==> src/rtl/imm_extend_pipe.sv <==
// imm_extend_pipe: pipelined MIPS immediate extender, valid/ready on both sides, 2-entry skid buffer. Rev 1.0
// Optional transfer statistics (ext_count/neg_count) enabled by defining IMM_EXTEND_PIPE_STATS_EN.
`default_nettype none

module imm_extend_pipe #(
  parameter int IN_W  = 16,
  parameter int OUT_W = 32
) (
  input  logic             Clk,
  input  logic             Reset,
  input  logic             in_valid,
  output logic             in_ready,
  input  logic [IN_W-1:0]  in_imm,
  input  logic [1:0]       in_mode,
  output logic             out_valid,
  input  logic             out_ready,
  output logic [OUT_W-1:0] out_data,
  output logic [1:0]       out_mode
`ifdef IMM_EXTEND_PIPE_STATS_EN
  ,
  output logic [31:0]      ext_count,
  output logic [31:0]      neg_count
`endif
);

  typedef enum logic [1:0] {
    EMPTY = 2'd0,
    ONE   = 2'd1,
    FULL  = 2'd2
  } state_t;

  state_t             state, state_nxt;
  logic [OUT_W-1:0]   m_data, s_data;
  logic [1:0]         m_mode, s_mode;
  logic [OUT_W-1:0]   sext, ext_data;
  logic               in_fire, out_fire;
  logic               load_m_new, load_s, m_from_s;

  assign sext = {{(OUT_W-IN_W){in_imm[IN_W-1]}}, in_imm};

  always_comb begin
    ext_data = sext;
    case (in_mode)
      2'b00:   ext_data = sext;
      2'b01:   ext_data = {{(OUT_W-IN_W){1'b0}}, in_imm};
      2'b10:   ext_data = {in_imm, {(OUT_W-IN_W){1'b0}}};
      default: ext_data = {sext[OUT_W-3:0], 2'b00};
    endcase
  end

  // Handshake outputs come from state only, never from the partner's valid/ready.
  assign in_ready  = (state != FULL);
  assign out_valid = (state != EMPTY);
  assign in_fire   = in_valid && in_ready;
  assign out_fire  = out_valid && out_ready;
  assign out_data  = m_data;
  assign out_mode  = m_mode;

  always_comb begin
    state_nxt  = state;
    load_m_new = 1'b0;
    load_s     = 1'b0;
    m_from_s   = 1'b0;
    case (state)
      EMPTY: begin
        if (in_fire) begin
          state_nxt  = ONE;
          load_m_new = 1'b1;
        end
      end
      ONE: begin
        if (in_fire && out_fire) begin
          load_m_new = 1'b1;
        end else if (in_fire) begin
          state_nxt = FULL;
          load_s    = 1'b1;
        end else if (out_fire) begin
          state_nxt = EMPTY;
        end
      end
      FULL: begin
        if (out_fire) begin
          state_nxt = ONE;
          m_from_s  = 1'b1;
        end
      end
      default: state_nxt = EMPTY;
    endcase
  end

  always_ff @(posedge Clk) begin
    if (Reset) begin
      state  <= EMPTY;
      m_data <= '0;
      m_mode <= 2'b00;
      s_data <= '0;
      s_mode <= 2'b00;
    end else begin
      state <= state_nxt;
      if (load_m_new) begin
        m_data <= ext_data;
        m_mode <= in_mode;
      end else if (m_from_s) begin
        m_data <= s_data;
        m_mode <= s_mode;
      end
      if (load_s) begin
        s_data <= ext_data;
        s_mode <= in_mode;
      end
    end
  end

`ifdef IMM_EXTEND_PIPE_STATS_EN
  // Negative-ness travels with each entry so it is counted when the word leaves.
  logic in_neg, m_neg, s_neg;

  assign in_neg = in_imm[IN_W-1] && (in_mode[1] == in_mode[0]);

  always_ff @(posedge Clk) begin
    if (Reset) begin
      m_neg     <= 1'b0;
      s_neg     <= 1'b0;
      ext_count <= 32'd0;
      neg_count <= 32'd0;
    end else begin
      if (load_m_new) begin
        m_neg <= in_neg;
      end else if (m_from_s) begin
        m_neg <= s_neg;
      end
      if (load_s) begin
        s_neg <= in_neg;
      end
      if (out_fire) begin
        ext_count <= ext_count + 32'd1;
        if (m_neg) begin
          neg_count <= neg_count + 32'd1;
        end
      end
    end
  end
`endif

endmodule

`default_nettype wire

==> config.mk <==
export PLATFORM = asap7
export DESIGN_NAME = imm_extend_pipe
export DESIGN_NICKNAME = d
export VERILOG_FILES = /design/src/rtl/imm_extend_pipe.sv
export SDC_FILE = /design/constraint.sdc
export NUM_CORES = 1
export LEC_CHECK = 0
export BUFFER_PORTS_ARGS = -buffer_cell BUFx2_ASAP7_75t_R
export CAP_MARGIN = 20
export CORE_UTILIZATION = 62
export CORNER = BC
export CTS_CLUSTER_SIZE = 14
export DETAILED_ROUTE_END_ITERATION = 6
export GPL_ROUTABILITY_DRIVEN = 0
export PLACE_DENSITY_LB_ADDON = 0.15
export SLEW_MARGIN = 40
export SYNTH_ARGS = -nofsm -noshare
export SYNTH_HDL_FRONTEND = slang
export SYNTH_SLANG_ARGS = --single-unit
==> constraint.sdc <==
# times in ps, capacitances in fF
create_clock -name Clk -period 470 [get_ports Clk]
set_clock_uncertainty 15 [all_clocks]
set_input_delay 70.5 -clock Clk [delete_from_list [all_inputs] [get_ports Clk]]
set_output_delay 70.5 -clock Clk [all_outputs]
set_load 10 [all_outputs]
* Yosys cells after proc, flatten, opt, wreduce, memory -nomap -nowiden
Cells that the tools add are included.
** Storage, ports and cells
- Register bits after elaboration :: 70
- Output and inout port bits :: 36
- Logic and storage cells :: 40
** Cells by class
- Equality and inequality tests :: 9
- Muxes and demuxes :: 18
- Reductions and logical operators :: 8
** Operator list (count)
- $pmux 32 s3 :: 1
- $mux 32 :: 2
- $mux 2 :: 7
- $ne 2x2->1 const B :: 4
- $mux 1 :: 6
- $pmux 2 s3 :: 1
- $eq 2x1->1 const B :: 2
- $eq 2x2->1 const B :: 2
- $logic_not 2->1 :: 2
- $reduce_and 4->1 :: 1
- $reduce_bool 2->1 :: 2
- $logic_and 1x1->1 :: 3
- $ne 3x3->1 const B :: 1
- $pmux 1 s2 :: 1

* Depth between registers and ports, before layout
Gate-level depths: netlist of run 1.
- Word-level depth :: 6
- Gate-level depth with buffers :: 6
- Depth with buffers taken out :: 5

* Worst setup path before layout of run 1
Ideal clock, no wire load.
- Kind :: register -> output
- From :: reg state[1]
- To :: out in_ready
- Arrival time :: 122.4 ps
- Path slack :: 262.1 ps
- Cell stages (with the launch flop) :: 4
- Path buffers :: 0
- Cells stage by stage :: DFFHQNx1 INVx2 AND2x4 INVx1
** Between the ends
- Longest elaborated chain between the ends :: 1
** RTL lines
- start: declaration :: line 32 : state_t state, state_nxt;
- start signal: assignment :: line 99 : state <= state_nxt;
- $ne 2x2->1 :: line 52 : assign in_ready = (state != FULL);
- end: declaration :: line 12 : output logic in_ready,
Every way passes these cells.

* Final worst setup path of run 1
Ends and elaborated chain as after synthesis.

==> metrics, run 1 <==
global-route wire length before repair=1610 µm; Synth Net Count=427; # H-tree levels=3; Die Height=11.3 µm; RSZ-0062 raised after global routing=false; Slew @ Worst Pin=149 ps; CP Class=flip-flop to output port; register area=20.4 µm²; Post-Place Cells=493; postcts setup bufs=0; worst skew pair latency=46 ps; TritonCTS clock tree=built; final net count=458; M2 wire length=382 µm; compound-cell area share of the yosys netlist=32.7%; Max Clk Rate=3600 MHz; GRT Residual Overflow=0; DR WL M4=130 µm; vias in the first global route=3,481; Worst setup SP type=flip-flop; Hold Slack=26.4 ps; leakage=32.9 nW; DRT Wirelength=997 µm; DRT antenna net count=0; synth top area cells=DFFHQNx1 (38%), NAND2x1 (8.1%), OA211x2 (7.2%), AO21x1 (5.3%), NOR2x1 (4.9%); Top FF cell, synth=DFFHQNx1; M3 WL post-DR=455 µm; most frequent cell after synthesis=DFFHQNx1; dpl hpwl=670 µm; DRT iter0 DRCs=111; Initial Util=62.8%; run status=finished, final reports clean; first drt pass iteration count=4; post-synth cell types=28; CTS buffer count=9; area share of and/or/nand/nor cells after synthesis=18.2%; XOR/XNOR share of the synthesized area=0%; WP data required=385 ps; top cell type's share of synthesized area=38.4%; setup TNS=0 ps; max-cap violation count=0; PwrDens=8880 nW/µm²; HP Class=flip-flop to flip-flop; Syn Area/Cell=0.131 µm²; total power=0.000509 W; Worst VDD drop=2.77 mV; # fillers=465; Die X=11.3 µm; Antenna Cells=0; #FFs+latches synth=70; Synth-to-Final Area Change=7.73%; CP Capture Type=output port; largest net degree at the start of global routing=70; core box area=84.8 µm²; share of cells above drive strength 1=34.5%; worst-path fanout max=19; multi-input logic area=27.1 µm²; top post-synthesis cells by count=DFFHQNx1 (70), NAND2x1 (49), INVx1 (42), OA211x2 (33), AO21x1 (32); WL/cell=1.96 µm; adder-cell share of the synthesized area=0%; largest area contributor in the netlist=DFFHQNx1; fin cells=509; PortBufs=57; mapped cell area=53.2 µm²; crit path DAT=193 ps; Worst slew margin=53.4%; Hold Buf Count CTS=0; post-CTS sizing=0; ys async rst share=0%; Total GRT Usage=9.91%; clock sinks=70; final hold violations=0; Yosys warnings=1; Max clock buf depth=2; site row count=34; combinational family with the most area after synthesis=compound AO/OA/AOI/OAI gates; fin. max-slew vios=0; Vias/cell=7.35; Setup Viol. Count Final=0; Clock Tree Root=BUFx2; ratio of final minimum period to clock period=59.2%; Worst-path clk slew=24 ps; via count=3,741; sequential share of the synthesized area=38.4%; Gate Count Post-Synth=405; # DRC=0; Tmin final=278 ps; die footprint=127 µm²; I/O pin count=58
-- logic make-up (layout without fill, tap and decap cells) --
| family | Yosys count | in the layout |
|---|---|---|
| buf+inv | 83 | 119 |
| flops | 70 | 70 |
| simple gates | 108 | 108 |
| compound gates | 144 | 144 |
-- path summary, 6_finish.rpt --
| path | start | end | slack [ps] | depth (start not counted) |
|---|---|---|---|---|
| setup reg to reg | state[0] | out_data[18] | 209 | 3 |
| hold reg to reg | s_data[0] | s_data[0] | 26 | 1 |
| setup / recovery | state[1] | in_ready | 192 | 4 |
| hold / removal | s_data[0] | s_data[0] | 26 | 1 |
-- per-stage QoR --
step	util (%)	setup WS (ps)	instance area, µm²
after global routing	67.6	182	57.3
after floorplan	-	262	53.2
final	67.6	192	57.3
after CTS	67.6	191	57.3
after global placement	65.8	163	55.8
after detailed placement	65.8	164	55.8
-- layout by cell type, fill, tap and decap left out, drive strengths merged --
master   n
BUF     72
DFFHQN  70
NAND2   49
INV     47
OA211   33
AO21    32
NOR2    30
AOI21   20
AND2    18
AO22    17
AO221   13
AO222   12
OA21     8
AND4     5
AO32     4
AOI211   4
AND3     3
OR3      3
AO31     1
-- sequential cells by signal, indices dropped and copies added, names as in the netlist --
name      cells
out_data     32
state         2
out_mode      2
s_data       32
s_mode        2
-- per-layer routing --
| layer | track usage [%] | vias to the layer above | part of all wire (%) |
|---|---|---|---|
| M1 | - | 1482 | - |
| M7 | 0 | - | 0 |
| M4 | 3.75 | 31 | 13 |
| M6 | 0 | 0 | 0 |
| M2 | 23.1 | 1969 | 38 |
| M5 | 3.38 | 0 | 3.0 |
| M3 | 18.5 | 259 | 46 |
-- where the power goes --
group / internal (W) / switching, W
combinational: 0.0000424 / 0.0000693
sequential: 0.000241 / 0.00000963
clock: 0.0000668 / 0.0000802
-- final cells by class --
cell class                      instances  area share, %
Timing Repair Buffer                   58           7.40
Tap cell                               68           3.46
Inverter                               45           3.54
Sequential cell                        70           35.6
Clock buffer                           14           2.42
Clock inverter                          2          0.254
Multi-Input combinational cell        252           47.3
-- critical path, stage by stage (launching register included) --
cell and delay (ps):
DFFHQNx1 55, INVx2 22, AND2x4 28, INVx1 12, BUFx2 28
No activity file was read; power rests on OpenSTA's default activity.
==> run 2: changes to the inputs <==
--- a/config.mk
+++ b/config.mk
@@ -7,7 +7,7 @@
 export LEC_CHECK = 0
 export BUFFER_PORTS_ARGS = -buffer_cell BUFx2_ASAP7_75t_R
 export CAP_MARGIN = 20
-export CORE_UTILIZATION = 62
+export CORE_UTILIZATION = 58
 export CORNER = BC
 export CTS_CLUSTER_SIZE = 14
 export DETAILED_ROUTE_END_ITERATION = 6
==> constraint.sdc (replaced) <==
# times in ps, capacitances in fF
create_clock -name Clk -period 280 [get_ports Clk]
set_clock_uncertainty 15 [all_clocks]
set_input_delay 42 -clock Clk [delete_from_list [all_inputs] [get_ports Clk]]
set_output_delay 42 -clock Clk [all_outputs]
set_load 10 [all_outputs]
==> run 2 against run 1 <==
Against the previous run: combinational power grew 71%; setup slack lost 160 ps; non-clock buffer count grew 7; power grew 66%; via count grew 3.5%; count of clock-buffer cells in the layout shrank 1; first-iteration DRC count grew 43%; sequential cell count is the same; highest routed layer unchanged.
==> metrics, run 2 (synthesis gave the netlist of run 1 again) <==
Worst slew margin=66.2%; commonest non-fill, non-tap cell in the layout=DFFHQNx1; Net Sw Frac=30.7%; Die X=11.6 µm; max-cap violation count=0; crit-path max cell delay=54 ps; dpl hpwl=701 µm; Max clock buf depth=2; # DRC=0; TritonCTS clock tree=built; Initial Util=59.3%; share of cells above drive strength 1=35.1%; core box area=89.8 µm²; Worst setup SP type=flip-flop; worst skew pair latency=45 ps; DRT iter0 DRCs=159; final net count=465; # fillers=496; DRT antenna net count=0; crit-path cells=INVx2, AND2x4, INVx1, BUFx2; GRT Residual Overflow=0; Max Clk Rate=4000 MHz; WL/cell=2.00 µm; crit path DAT=193 ps; Gate power share=22.7%; Vias/cell=7.52; I/O pin count=58; clock sinks=70; sequential share of power=49.7%; run status=finished, final reports clean; CP Capture Type=output port; CTS buffer count=9; HP Class=primary input to flip-flop; fin cells=515; largest net degree at the start of global routing=52; Clock Power Share=27.6%; first drt pass iteration count=4; Hold Buf Count CTS=0; fin. max-slew vios=0; WP data required=223 ps; critical path's slowest cell=DFFHQNx1; die footprint=134 µm²; Worst VDD drop=4.96 mV; Total GRT Usage=9.61%; global-route wire length before repair=1700 µm; Worst-path clk slew=23 ps; Antenna Cells=0; DRT Wirelength=1030 µm; most frequent cells in the layout=DFFHQNx1 (70), BUFx2 (66), NAND2x1 (49), INVx1 (42), OA211x2 (33); via count=3,873; CP Class=flip-flop to output port; final hold violations=0; Slew @ Worst Pin=108 ps; leakage=33.5 nW; Post-Place Cells=502; Sw Pwr=0.000259 W; PwrDens=14,600 nW/µm²; vias in the first global route=3,517; post-CTS sizing=0; ratio of final minimum period to clock period=89.2%; Clock Tree Root=BUFx2; Setup Viol. Count Final=0; Die Height=11.6 µm; P_int=0.000584 W; postcts setup bufs=0; RSZ-0062 raised after global routing=false; Tmin final=250 ps; Synth-to-Final Area Change=8.82%; setup TNS=0 ps; # H-tree levels=3; PortBufs=57; total power=0.000843 W; site row count=35; worst-path fanout max=19
==> run 2: cell count changes in the layout (fill, tap and decap cells not counted) <==
| cell | delta |
|---|---|
| BUFx2 | -2 |
| BUFx3 | +5 |
| BUFx4f | +1 |
| BUFx6f | +2 |
| INVx3 | -2 |
| OR3x2 | +1 |
| OR3x4 | -1 |
==> run 2: worst max-delay path: cells and delay by family (launching register included) <==
| kind | cells | cell delay, ps |
|---|---|---|
| buffers and inverters | 3 | 63 |
| DFF | 1 | 54 |
| and+or+nand+nor | 1 | 29 |
==> run 2: power by group through the flow <==
| stage | registers, W | logic [W] | clock network [W] |
|---|---|---|---|
| global placement | 0.000434 | 0.000190 | 0 |
| floorplan | 0.000432 | 0.000166 | 0 |
| CTS | 0.000419 | 0.000191 | 0.000234 |
| detailed placement | 0.000434 | 0.000191 | 0 |
| finish | 0.000419 | 0.000192 | 0.000233 |
| global route | 0.000420 | 0.000198 | 0.000245 |
==> run 2: final cells by class <==
type                            count  area (µm²)  share of cell area [%]
Multi-Input combinational cell    252        27.1                    46.8
Sequential cell                    70        20.4                    35.2
Timing Repair Buffer               65        4.97                    8.59
Tap cell                           70        2.04                    3.52
Inverter                           45        2.03                    3.50
Clock buffer                       13        1.36                    2.34
==> run 2: worst paths after layout <==
check        startpoint           end  slack [ps]  cells after the start
max            state[1]      in_ready          30                      4
min           in_imm[1]     s_data[1]           2                      3
max reg2reg    state[1]  out_data[12]          61                      4
min reg2reg   s_data[0]     s_data[0]          26                      1
==> run 2: stage by stage <==
stage               utilization [%]  setup slack [ps]  hold WS (ps)  cell area (µm²)
floorplan                         -              98.0          23.8             53.2
global placement               63.0              67.5          25.0             56.6
detailed placement             63.0              66.5          25.4             56.6
CTS                            64.5              29.7         0.293             57.9
global route                   64.5              22.7        0.0933             57.9
finish                         64.5              30.3          1.52             57.9
==> run 2: routing by layer <==
metal,part of all wire [%],wire (µm),vias to the layer above,track usage (%)
M1,-,-,1493,-
M2,40,417,2059,23.6
M3,45,469,281,17.9
M4,11,113,40,2.82
M5,2.9,30,0,2.83
M6,0,0,0,0
M7,0,0,-,0
==> run 3: changes to the inputs <==
--- a/config.mk
+++ b/config.mk
@@ -5,9 +5,11 @@
 export SDC_FILE = /design/constraint.sdc
 export NUM_CORES = 1
 export LEC_CHECK = 0
-export BUFFER_PORTS_ARGS = -buffer_cell BUFx2_ASAP7_75t_R
+export BUFFER_PORTS_ARGS = -buffer_cell BUFx3_ASAP7_75t_R
 export CAP_MARGIN = 20
-export CORE_UTILIZATION = 58
+export CELL_PAD_IN_SITES_DETAIL_PLACEMENT = 1
+export CELL_PAD_IN_SITES_GLOBAL_PLACEMENT = 1
+export CORE_UTILIZATION = 46
 export CORNER = BC
 export CTS_CLUSTER_SIZE = 14
 export DETAILED_ROUTE_END_ITERATION = 6
==> run 3 against run 2 <==
Against the previous run: via count decreased by 0.83%; combinational power increased by 4%; sequential share of layout area decreased by 0.83 points; design area increased by 2.4%; worst hold slack improved by 2.5 ps; power increased by 4.2%; global-route usage decreased by 0.98 points.
==> metrics, run 3 (synthesis gave the netlist of run 1 again) <==
path depth of the worst reg2reg path=4; DRT Wirelength=1120 µm; largest net degree at the start of global routing=52; Worst-path clk slew=16 ps; DRT antenna net count=0; site row count=39; core box area=113 µm²; crit path DAT=189 ps; Post-Place Cells=509; clock sinks=70; worst-path fanout max=19; Total GRT Usage=8.63%; worst skew pair latency=46 ps; # fillers=793; leakage=35.3 nW; Clock Tree Root=BUFx4; max-cap violation count=0; most frequent cells in the layout=DFFHQNx1 (70), BUFx3 (61), NAND2x1 (49), INVx1 (42), OA211x2 (33); fin cells=525; CP Class=flip-flop to output port; run status=finished, final reports clean; Die Height=12.8 µm; Max Clk Rate=4060 MHz; PortBufs=57; final instance area=59.3 µm²; WP data required=223 ps; HP Class=primary input to flip-flop; Crit path depth=4; Vias/cell=7.32; Die X=12.8 µm; Worst VDD drop=4.89 mV; first drt pass iteration count=3; area post-placement=57.6 µm²; setup TNS=0 ps; DP Worst Slack=50.7 ps; CTS buffer count=9; I/O pin count=58; via count=3,841; commonest non-fill, non-tap cell in the layout=DFFHQNx1; DRT iter0 DRCs=105; Worst Hold Path Cells=3; vias in the first global route=3,660; # DRC=0; WL/cell=2.13 µm; Max clock buf depth=2; ratio of final minimum period to clock period=87.9%; PwrDens=14,800 nW/µm²; final hold violations=0; share of cells above drive strength 1=35.3%; dpl hpwl=772 µm; worst path bufs/invs=3; global-route wire length before repair=1830 µm; Tmin final=246 ps; # H-tree levels=3; die footprint=163 µm²; Initial Util=47.3%; RSZ-0062 raised after global routing=false; final net count=466; Synth-to-Final Area Change=11.5%; post-route setup slack=33.9 ps; critical path's slowest cell=DFFHQNx1; Setup Viol. Count Final=0; Slew @ Worst Pin=124 ps; crit-path most repeated cell=BUFx3; crit-path max cell delay=56 ps; family with the most delay on the worst path=buffers and inverters; Worst slew margin=61.2%; postcts setup bufs=0; TritonCTS clock tree=built; GRT Residual Overflow=0; Antenna Cells=0; Worst setup SP type=flip-flop; CP Capture Type=output port; fin. max-slew vios=0; crit-path cells=BUFx3, AND2x4, INVx1, BUFx3
[run 3: cell types whose count changed in the layout (fill, tap and decap cells not counted), sizes merged]
cell,change
BUF,+2
[run 3: layer usage]
layer,up-vias,wire length (µm),track usage (%)
M7,-,0,0
M6,0,0,0
M5,0,32,2.91
M4,37,80,2.45
M3,191,542,16.5
M2,2117,464,20.5
M1,1496,-,-
[run 3: worst paths after layout]
path,from,to,slack (ps)
worst min register to register,s_data[0],s_data[0],26
worst max-delay path,state[0],in_ready,34
worst min-delay path,in_mode[0],out_mode[0],4
worst max register to register,state[0],out_data[3],66
[run 3: power breakdown]
group / leakage, nW / switching [W] / internal (W)
sequential: 11.5 / 0.0000152 / 0.000406
clock: 1.22 / 0.000127 / 0.000131
combinational: 22.6 / 0.000120 / 0.0000798
[run 3: metrics by stage]
step	hold WS [ps]	total power, W	util, %
final	4.02	0.000879	52.7
after global routing	2.21	0.000903	52.7
after CTS	3.28	0.000883	52.7
after detailed placement	25.2	0.000634	51.2
after global placement	25.7	0.000632	51.2
after floorplan	23.8	0.000598	-
[run 3: worst min-delay path, cell delays in order]
cell	delay, ps
BUFx3	14
NAND2x1	12
AOI21x1	8
[run 3: what timing repair did]
| action | 4_1_cts | 5_1_grt |
|---|---|---|
| endpoints found under the hold margin | 2 | 0 |
| setup endpoints to repair | 0 | 0 |
| hold buffers | 2 | 0 |
| gates resized for setup | 0 | 0 |
[run 3: final cells by class]
cell class / instances / area [µm²] / share of cell area (%)
Tap cell: 78 / 2.27 / 3.83
Multi-Input combinational cell: 252 / 27.1 / 45.7
Sequential cell: 70 / 20.4 / 34.4
Inverter: 45 / 2.03 / 3.42
Timing Repair Buffer: 66 / 5.92 / 9.98
Clock buffer: 14 / 1.57 / 2.65
